`config.mk`:
```
export PLATFORM = ihp-sg13g2
export DESIGN_NAME = somador_serial
export DESIGN_NICKNAME = d
export VERILOG_FILES = /design/src/rtl/somador_serial.sv
export SDC_FILE = /design/constraint.sdc
export NUM_CORES = 1
export LEC_CHECK = 0
export ABC_CLOCK_PERIOD_IN_PS = 1300
export BUFFER_PORTS_ARGS = -buffer_cell sg13g2_buf_2
export CORE_MARGIN = 35
export CORE_UTILIZATION = 55
export CTS_CLUSTER_SIZE = 5
export DETAILED_ROUTE_END_ITERATION = 6
export PLACE_DENSITY = 0.81
export REMOVE_ABC_BUFFERS = 1
export SETUP_SLACK_MARGIN = 0.02
export SLEW_MARGIN = 20
export SYNTH_ARGS = -nofsm -noshare
export SYNTH_HDL_FRONTEND = slang
export SYNTH_SLANG_ARGS = --single-unit
```
`constraint.sdc`:
```
create_clock -name clk -period 1.3 [get_ports clk]
set_input_delay 0 -clock clk [delete_from_list [all_inputs] [get_ports clk]]
set_output_delay 0 -clock clk [all_outputs]
set_load 0.01 [all_outputs]
```
`src/rtl/somador_serial.sv`:
```
// Bit-serial N-bit adder: one full-adder cell plus a carry flop, LSB first, valid/ready on both sides.
// Optional signed-overflow output enabled by defining SOMADOR_SERIAL_OVF_EN.
module somador_serial #(
    parameter int unsigned N = 8
) (
    input  logic         clk,
    input  logic         rst_n,
    input  logic         in_valid,
    output logic         in_ready,
    input  logic [N-1:0] A,
    input  logic [N-1:0] B,
    input  logic         C_in,
    output logic         out_valid,
    input  logic         out_ready,
    output logic [N-1:0] S,
    output logic         C_out,
`ifdef SOMADOR_SERIAL_OVF_EN
    output logic         overflow,
`endif
    output logic         ocupado
);

    localparam int unsigned CW = (N > 2) ? $clog2(N) : 1;

    typedef enum logic [1:0] {
        OCIOSO  = 2'd0,
        SOMANDO = 2'd1,
        PRONTO  = 2'd2
    } state_t;

    state_t         state_q, state_d;
    logic [N-1:0]   a_q, a_d;
    logic [N-1:0]   b_q, b_d;
    logic [N-1:0]   soma_q, soma_d;
    logic [N-1:0]   s_q, s_d;
    logic [CW-1:0]  cnt_q, cnt_d;
    logic           carry_q, carry_d;
    logic           c_out_q, c_out_d;
    logic           soma_bit;
    logic           carry_nxt;
`ifdef SOMADOR_SERIAL_OVF_EN
    logic           ovf_q, ovf_d;
`endif

    always_ff @(posedge clk or negedge rst_n) begin
        if (!rst_n) begin
            state_q <= OCIOSO;
            a_q     <= '0;
            b_q     <= '0;
            soma_q  <= '0;
            s_q     <= '0;
            cnt_q   <= '0;
            carry_q <= 1'b0;
            c_out_q <= 1'b0;
`ifdef SOMADOR_SERIAL_OVF_EN
            ovf_q   <= 1'b0;
`endif
        end else begin
            state_q <= state_d;
            a_q     <= a_d;
            b_q     <= b_d;
            soma_q  <= soma_d;
            s_q     <= s_d;
            cnt_q   <= cnt_d;
            carry_q <= carry_d;
            c_out_q <= c_out_d;
`ifdef SOMADOR_SERIAL_OVF_EN
            ovf_q   <= ovf_d;
`endif
        end
    end

    // Next-state logic; the partial sum lives in soma_q so S only changes when a result completes.
    always_comb begin
        state_d   = state_q;
        a_d       = a_q;
        b_d       = b_q;
        soma_d    = soma_q;
        s_d       = s_q;
        cnt_d     = cnt_q;
        carry_d   = carry_q;
        c_out_d   = c_out_q;
`ifdef SOMADOR_SERIAL_OVF_EN
        ovf_d     = ovf_q;
`endif
        soma_bit  = a_q[0] ^ b_q[0] ^ carry_q;
        carry_nxt = (a_q[0] & b_q[0]) | (a_q[0] & carry_q) | (b_q[0] & carry_q);

        case (state_q)
            OCIOSO: begin
                if (in_valid) begin
                    a_d     = A;
                    b_d     = B;
                    carry_d = C_in;
                    soma_d  = '0;
                    cnt_d   = '0;
                    state_d = SOMANDO;
                end
            end
            SOMANDO: begin
                a_d     = a_q >> 1;
                b_d     = b_q >> 1;
                carry_d = carry_nxt;
                soma_d  = {soma_bit, soma_q[N-1:1]};
                cnt_d   = cnt_q + CW'(1);
                if (cnt_q == CW'(N - 1)) begin
                    s_d     = {soma_bit, soma_q[N-1:1]};
                    c_out_d = carry_nxt;
`ifdef SOMADOR_SERIAL_OVF_EN
                    ovf_d   = carry_q ^ carry_nxt;
`endif
                    cnt_d   = '0;
                    state_d = PRONTO;
                end
            end
            PRONTO: begin
                if (out_ready) begin
                    state_d = OCIOSO;
                end
            end
            default: state_d = OCIOSO;
        endcase
    end

    assign in_ready  = (state_q == OCIOSO);
    assign ocupado   = (state_q == SOMANDO);
    assign out_valid = (state_q == PRONTO);
    assign S         = s_q;
    assign C_out     = c_out_q;
`ifdef SOMADOR_SERIAL_OVF_EN
    assign overflow  = ovf_q;
`endif

endmodule

```
==> flow_summary.yaml, run 1 <==
die:
  core_area_mm2: 0.00534
  die-area_mm2: 0.0210
  die_y_um: 145
  fp.dieW_um: 145
  start_util: 0.576
  tapCellCount: 0
  io_pins: 33
  rows: 19
setup_path:
  setup.worst_path.start_class: "flip-flop"
  worstPathRequired_ps: 1410
  worstPathArrival_ps: 1160
  cp_cell_sequence: "nand2b_2 -> inv_4 -> and4_1 -> buf_1 -> mux2_1"
  endpoint_kind: "flip-flop"
  critPathKind: "reg -> reg"
  slowest_stage: "dfrbpq_1"
  critPathMaxStageDelay_ps: 250
  crit_path_max_fanout: 7
place:
  place_hpwl_mm: 4.49
  dp_cells: 177
  pre_cts_ws_ps: 262
  gp_congestion: 0.500
  port_buffers: 32
grt:
  metal2_usage: 0.101
  groute.layer.metal4.usage: 0
  overflow: 0
  gr-max-usage-layer: "Metal2"
  grt_max_degree: 9
  track_usage: 0.0380
  grt_pass1_vias: 1273
  use_metal3: 0.0556
  antenna_found_initial: 0
  grt_first_pass_wirelength_mm: 8.68
final_layout:
  stdcell_count: 195
  syn2layout_area_growth_pct: 18.2
  nets: 216
  drive_above_1_share: 0.231
  antenna_cells: 0
timing:
  max_slew.worst_pin.slew_ps: 228
  min_period_ps: 1050
  max_freq_ghz: 0.955
  skew_ps: 4.25
  rsz0062_at_grt: "no"
  setup_viol: 0
  maxSlewHeadroom: 0.909
  finalMaxSlewViolations: 0
  drv_fanout: 0
  finalHoldViolCount: 0
  fin_ws_ps: 253
  setup_tns_ps: 0
  post-route-period-util: 0.805
synth:
  avgSynthCellArea_um2: 22.5
  postSynthCellCount: 137
  syn_area_mm2: 0.00308
  synth_area_leaders: "dfrbpq_1, mux2_1, a22oi_1"
  yosys.area.top_type: "dfrbpq_1"
  ys_seq_area_frac: 0.605
  synth.distinct_cells: 25
  ys.flop_type: "dfrbpq_1"
  ys_ff_latch: 38
  synth_top_area_share: 0.605
  synth_warnings: 1
clocking:
  cts_tree: "built"
  htree_levels: 3
  clkTransAtPathRegs_ps: 40
  cts_resized: 0
  max-clock-path-buffers: 2
  insertion_delay_ps: 230
  clkSinkCount: 38
  cts_made_buffers: 9
  clockRootBuffer: "buf_4"
routing:
  vias: 1177
  routed_wl_mm: 5.69
  viasPerCell: 6.04
  ant_nets: 0
  drt_iter0_drc: 64
  first_pass_iters: 4
  wire_per_inst_um: 29.2
  drc: 0
status:
  outcome: "complete, no violations"
worst_hold_path:
  hp-class: "in -> reg"
power_and_ir_drop:
  peakVddDrop_v: 0.00701
  p_leak_uw: 0.129
  power_density_mw_per_mm2: 1200
job:
  drv_cap: 0
==> report_power, final <==
part	total (µW)	switching (µW)	internal, µW
Sequential	2540	235	2310
Combinational	1300	570	733
Clock	523	265	258
Total	4370	1070	3300
==> layout make-up <==
| cell class | instances | area (µm²) |
|---|---|---|
| Clock buffer | 9 | 131 |
| Clock inverter | 2 | 10.9 |
| Fill cell | 247 | 1710 |
| Inverter | 14 | 83.5 |
| Timing Repair Buffer | 55 | 523 |
| Multi-Input combinational cell | 77 | 1030 |
| Sequential cell | 38 | 1860 |
==> through the flow <==
step,hold slack (ps),area (µm²),total power [µW],utilization
6_report,50.3,3640,4370,0.681
5_1_grt,33.9,3640,4590,0.681
4_1_cts,40.8,3640,4400,0.681
3_5_place_dp,182,3380,3860,0.633
3_3_place_gp,180,3380,3780,0.633
2_1_floorplan,97.0,2970,3430,-
==> sequential cells by signal, summed over array words and instances, names as in the netlist <==
register  count
soma_q        7
b_q           8
state_q       2
S             8
carry_q       1
C_out         1
cnt_q         3
a_q           8
==> cell families (layout without fill, tap and decap cells) <==
group | Yosys count | count (layout) | synth area share
multiplexers | 32 | 32 | 0.189
XOR/XNOR | 2 | 2 | 0.00944
flip-flops | 38 | 38 | 0.605
buffers and inverters | 22 | 80 | 0.0607
AO/OA/AOI/OAI | 24 | 24 | 0.0795
AND/OR/NAND/NOR | 19 | 19 | 0.0566
==> routing by layer <==
| layer | wire length (µm) | vias to the layer above | part of all wire |
|---|---|---|---|
| Metal1 | - | 620 | - |
| Metal2 | 3300 | 551 | 0.58 |
| Metal3 | 2370 | 6 | 0.42 |
| Metal4 | 15 | 0 | 0.0026 |
| Metal5 | 0 | - | 0 |
==> path summary, 6_finish.rpt <==
path | start | to | slack [ps] | cells after the start
worst max register to register | state_q[0]$_DFFE_PN0P_ | S[6]$_DFFE_PN0P_ | 250 | 5
worst max-delay path | state_q[0]$_DFFE_PN0P_ | S[6]$_DFFE_PN0P_ | 250 | 5
worst min-delay path | in_valid | a_q[7]$_DFFE_PN0P_ | 50 | 4
max in group asynchronous | rst_n | S[1]$_DFFE_PN0P_ | 500 | 4
worst min register to register | a_q[6]$_DFFE_PN0P_ | a_q[6]$_DFFE_PN0P_ | 290 | 2
min in group asynchronous | rst_n | b_q[2]$_DFFE_PN0P_ | 350 | 2
==> Yosys cell counts, types with 2 or more instances <==
library cell	count
buf_2	3
a22oi_1	10
buf_1	2
and2_1	3
nand2_1	4
o21ai_1	9
nor2_1	2
mux2_1	32
nand2b_1	4
inv_1	12
dfrbpq_1	38
buf_8	2
xnor2_1	2
a21oi_1	3
==> timing repair <==
action / in CTS / in global routing
hold buffers: 7 / 0
setup buffers: 0 / 0
endpoints found under the hold margin: 9 / 0
==> cell usage in the layout, fill, tap and decap left out, types with 2 or more instances in the layout <==
cell           synthesis  layout
and2_1                 3       3
o21ai_1                9       9
a21oi_1                3       3
inv_1                 12      14
dfrbpq_1              38      38
a22oi_1               10      10
dlygate4sd3_1          0       7
nand2b_1               4       4
mux2_1                32      32
buf_2                  3      33
nand2_1                4       4
buf_1                  2      15
buf_4                  1       9
nor2_1                 2       2
xnor2_1                2       2
==> worst max-delay path, delay by kind of cell, from the launching register on <==
family | cells | cell delay, ps
simple gates | 2 | 280
flops | 1 | 250
mux | 1 | 190
buf+inv | 2 | 210
Power figures use the tool's default switching activity.
==> inputs of run 2 (changes only) <==
Settings changed: ABC_AREA set to 1, ABC_CLOCK_PERIOD_IN_PS 1300 to 1000.
Clock period 1.3 ns to 1 ns, I/O delays scaled along.
==> run 2 against run 1 <==
- sequential share of layout area down 1.1 points
- flip-flop and latch count stayed put
- largest cell class unchanged
- wire length is 4.5% higher
- utilization up 1.5 points
- critical path type is now reg -> out
==> flow_summary.yaml, run 2 <==
timing:
  setup_viol: 0
  max_freq_ghz: 1.10
  finalMaxSlewViolations: 0
  maxSlewHeadroom: 0.919
  drv_fanout: 0
  finalHoldViolCount: 0
  min_period_ps: 908
  skew_ps: 5.26
  setup_tns_ps: 0
  post-route-period-util: 0.908
  rsz0062_at_grt: "no"
  max_slew.worst_pin.slew_ps: 202
die:
  die-area_mm2: 0.0210
  io_pins: 33
  die_y_um: 145
  core_area_mm2: 0.00534
  tapCellCount: 0
  rows: 19
  start_util: 0.578
  fp.dieW_um: 145
setup_path:
  r2r_start: "state_q[1]$_DFFE_PN0P_"
  r2r_cells: 7
  worstPathArrival_ps: 910
  crit_path_max_fanout: 7
  timing.rr.end: "b_q[3]$_DFFE_PN0P_"
  critPathKind: "reg -> out"
  r2r_slack_ps: 130
  worstPathRequired_ps: 1000
  endpoint_kind: "output pin"
  setup.worst_path.start_class: "flip-flop"
clocking:
  clockRootBuffer: "buf_4"
  cts_made_buffers: 9
  postCtsSetupBuffers: 0
  clkSinkCount: 38
  insertion_delay_ps: 220
  cts_tree: "built"
  max-clock-path-buffers: 2
  htree_levels: 3
  clkTransAtPathRegs_ps: 40
power_and_ir_drop:
  peakVddDrop_v: 0.0102
  power.total_uw: 5290
  power_density_mw_per_mm2: 1420
  p_leak_uw: 0.119
final_layout:
  layout_commonest_cell: "nand2_1"
  final_area_mm2: 0.00372
  utilization: 0.696
  drive_above_1_share: 0.213
  final_cell_mix: "nand2_1, dfrbpq_1, buf_2"
  syn2layout_area_growth_pct: 20.5
  nets: 275
  antenna_cells: 0
synth:
  syn_area_mm2: 0.00309
  yosys.area.top_type: "dfrbpq_1"
  postSynthCellCount: 190
  ys_seq_area_frac: 0.603
  synth_top_area_share: 0.603
  synth_warnings: 1
  synth.most_common_cell: "nand2_1"
  ys_ff_latch: 38
  synth.distinct_cells: 15
  synth_area_leaders: "dfrbpq_1, nand2_1, o21ai_1"
  synth_common_cells: "nand2_1, dfrbpq_1, o21ai_1"
  ys.flop_type: "dfrbpq_1"
  avgSynthCellArea_um2: 16.2
job:
  drv_cap: 0
grt:
  grt_pass1_vias: 1440
  grt_first_pass_wirelength_mm: 9.09
  gr-max-usage-layer: "Metal2"
  antenna_found_initial: 0
  track_usage: 0.0376
  groute.layer.metal4.usage: 0
  use_metal3: 0.0650
  overflow: 0
  grt_max_degree: 9
  metal2_usage: 0.0878
worst_hold_path:
  hold_path_depth: 3
  min-delay-start: "B[6]"
  min_to: "b_q[6]$_DFFE_PN0P_"
  hp-class: "in -> reg"
place:
  place_hpwl_mm: 4.74
  port_buffers: 32
  gp_congestion: 0.525
  placed_cell_area_mm2: 0.00348
routing:
  wl_metal2_mm: 3.09
  ant_nets: 0
  drc: 0
  first_pass_iters: 3
  drt_iter0_drc: 55
  wire_per_inst_um: 23.4
  routed_wl_mm: 5.94
  metal4_wirelength_um: 45
  viasPerCell: 5.52
  wl_metal3_mm: 2.81
  vias: 1403
status:
  outcome: "complete, no violations"
run 2: changes by cell type in the layout (fill, tap and decap cells not counted), moves of 10 or more:
cell,change
mux2_1,-32
nor2_1,+18
o21ai_1,+25
nand2_1,+44
a21oi_1,+14
a22oi_1,-10
run 2: metal layers:
layer,up-vias,part of all wire
Metal1,769,-
Metal2,623,0.52
Metal3,11,0.47
Metal4,0,0.0076
Metal5,-,0
run 2: cells by family after synthesis:
kind of cell / share of synthesized area
simple gates: 0.186
flops: 0.603
buf+inv: 0.0558
compound gates: 0.150
xor+xnor: 0.00470
run 2: worst max-delay path, stage by stage (launching register included):
cell and delay [ps]:
dfrbpq_1 200, inv_4 40, nand2_2 90, inv_4 60
buf_4 110, buf_2 100, buf_2 90
run 2: worst max-delay path by stage:
stage | start | endpoint | slack, ps
finish | state_q[1]$_DFFE_PN0P_ | ocupado | 90
global route | state_q[1]$_DFFE_PN0P_ | ocupado | 20
CTS | state_q[1]$_DFFE_PN0P_ | ocupado | 30
detailed placement | state_q[1]$_DFFE_PN0P_ | cnt_q[2]$_DFFE_PN0P_ | 100
global placement | state_q[1]$_DFFE_PN0P_ | b_q[6]$_DFFE_PN0P_ | 100
floorplan | state_q[0]$_DFFE_PN0P_ | S[0]$_DFFE_PN0P_ | -220
run 2: where the power goes:
group          switching (µW)  internal, µW
clock network             325           335
registers                 232          2980
logic                     843           574
total                    1400          3890
run 2: repair_timing:
action,4_1_cts,5_1_grt
hold buffers,4,1
resized for setup,0,7
setup endpoints to repair,0,11
endpoints found under the hold margin,4,3
run 2: metrics by stage:
stage	worst slack, ps	hold slack, ps	std cells
after global routing	24.9	5.04	254
after detailed placement	96.1	170	238
after floorplan	-223	97.0	182
after CTS	31.8	4.99	253
final	91.7	7.09	254
after global placement	96.8	168	238
run 2: layout make-up:
type,count,area [µm²]
Clock inverter,2,10.9
Inverter,15,92.5
Clock buffer,9,131
Fill cell,276,1620
Sequential cell,38,1860
Multi-Input combinational cell,129,1060
Timing Repair Buffer,61,564
==> inputs of run 3 (changes only) <==
Settings changed: CELL_PAD_IN_SITES_DETAIL_PLACEMENT set to 1, CELL_PAD_IN_SITES_GLOBAL_PLACEMENT set to 1, CORE_UTILIZATION 55 to 43, PLACE_DENSITY 0.81 to unset, PLACE_DENSITY_LB_ADDON set to 0.1.
==> run 3 against run 2 <==
- final cell count increased by 1.2%
- critical path type is now reg -> reg
- hold slack improved by 2.3 ps
- maximum frequency increased by 1.3%
==> flow_summary.yaml, run 3 (same netlist as run 2, synthesis figures left out) <==
die:
  tapCellCount: 0
  core_area_mm2: 0.00671
  io_pins: 33
  die-area_mm2: 0.0239
  fp.dieW_um: 155
  rows: 21
  die_y_um: 155
  start_util: 0.460
setup_path:
  critPathLaunch: "state_q[1]$_DFFE_PN0P_"
  timing.rr.end: "b_q[5]$_DFFE_PN0P_"
  setup.worst_path.start_class: "flip-flop"
  critPathKind: "reg -> reg"
  crit_cells: 6
  cp_top_family: "buffers and inverters"
  critPathMaxStageDelay_ps: 200
  crit_end: "b_q[5]$_DFFE_PN0P_"
  cp_cell_sequence: "inv_4 -> nand2_1 -> buf_2 -> buf_2 -> o21ai_1 -> a21oi_1"
  worstPathArrival_ps: 1000
  slowest_stage: "dfrbpq_1"
  worstPathRequired_ps: 1100
  r2r_start: "state_q[1]$_DFFE_PN0P_"
  crit_top_cell: "buf_2"
  crit_path_max_fanout: 8
  r2r_slack_ps: 100
  path_buf_inv: 3
  endpoint_kind: "flip-flop"
  r2r_cells: 6
place:
  placed_cell_area_mm2: 0.00347
  gp_congestion: 0.489
  place_hpwl_mm: 5.33
  port_buffers: 32
routing:
  ant_nets: 0
  first_pass_iters: 4
  routed_wl_mm: 6.58
  vias: 1410
  drc: 0
  wire_per_inst_um: 25.6
  drt_iter0_drc: 66
  viasPerCell: 5.49
final_layout:
  drive_above_1_share: 0.210
  nFillCells: 464
  layout_commonest_cell: "nand2_1"
  final_cell_mix: "nand2_1, buf_2, dfrbpq_1"
  syn2layout_area_growth_pct: 21.5
  final_area_mm2: 0.00375
  nets: 278
  antenna_cells: 0
clocking:
  htree_levels: 3
  max-clock-path-buffers: 2
  clockRootBuffer: "buf_4"
  clkTransAtPathRegs_ps: 40
  insertion_delay_ps: 220
  clkSinkCount: 38
  cts_tree: "built"
  cts_made_buffers: 9
timing:
  finalMaxSlewViolations: 0
  min_period_ps: 897
  finalHoldViolCount: 0
  rsz0062_at_grt: "no"
  max_slew.worst_pin.slew_ps: 252
  skew_ps: 4.57
  drv_fanout: 0
  setup_viol: 0
  maxSlewHeadroom: 0.899
  post-route-period-util: 0.897
  max_freq_ghz: 1.12
grt:
  overflow: 0
  antenna_found_initial: 0
  track_usage: 0.0383
  grt_pass1_vias: 1555
  grt_max_degree: 9
  grt_first_pass_wirelength_mm: 10.4
power_and_ir_drop:
  p_leak_uw: 0.180
  peakVddDrop_v: 0.00867
  power_density_mw_per_mm2: 1430
  power.total_uw: 5360
status:
  outcome: "complete, no violations"
worst_hold_path:
  hp-class: "in -> reg"
job:
  drv_cap: 0
## run 3: cell count changes in the layout (fill, tap and decap cells not counted)
cell           change
buf_4              -1
nand2_1            +1
inv_1              -1
dlygate4sd3_1      +2
nor2_1             +1
nand2_2            -1
nor2_2             -1
inv_2              +1
buf_2              +2
## run 3: area by class of cell
| cell class | count | area, µm² | area share |
|---|---|---|---|
| Clock buffer | 9 | 131 | 0.0348 |
| Sequential cell | 38 | 1860 | 0.496 |
| Multi-Input combinational cell | 129 | 1050 | 0.281 |
| Timing Repair Buffer | 64 | 601 | 0.160 |
| Clock inverter | 2 | 10.9 | 0.00290 |
| Inverter | 15 | 94.3 | 0.0252 |
## run 3: worst min path at each step
stage / startpoint / to / cells after the start
global route: B[1] / b_q[1]$_DFFE_PN0P_ / 3
finish: A[6] / a_q[6]$_DFFE_PN0P_ / 3
detailed placement: A[7] / a_q[7]$_DFFE_PN0P_ / 3
global placement: A[7] / a_q[7]$_DFFE_PN0P_ / 3
CTS: A[5] / a_q[5]$_DFFE_PN0P_ / 3
floorplan: rst_n / C_out$_DFFE_PN0P_ / 0
## run 3: where the power goes
group	total [µW]	internal (µW)	switching (µW)
clock network	671	335	335
logic	1480	587	898
registers	3200	2980	225
## run 3: worst min-delay path: cells and delay by family
kind / cells / cell delay, ps
compound gates: 2 / 150
buf+inv: 1 / 60
## run 3: layer usage
layer	GRT usage	routed length [µm]	vias up
Metal4	0	18	0
Metal2	0.0987	3890	628
Metal5	0	0	-
Metal1	-	-	780
Metal3	0.0587	2670	2
## run 3: per-stage QoR
step | utilization | hold WS, ps | worst slack, ps | TNS, ps | cells
finish | 0.559 | 9.37 | 103 | 0 | 257
CTS | 0.552 | 0.574 | 56.7 | 0 | 254
floorplan | - | 97.0 | -223 | -1880 | 182
global route | 0.559 | 2.20 | 22.3 | 0 | 257
detailed placement | 0.518 | 183 | 71.9 | 0 | 237
global placement | 0.518 | 175 | 94.0 | 0 | 237
## run 3: what timing repair did
| action | 4_1_cts | 5_1_grt |
|---|---|---|
| gates resized for setup | 0 | 5 |
| setup buffers | 1 | 1 |
| setup endpoints to repair | 1 | 13 |
| hold buffers | 5 | 2 |
| endpoints found under the hold margin | 5 | 2 |
| pin swaps | 0 | 1 |
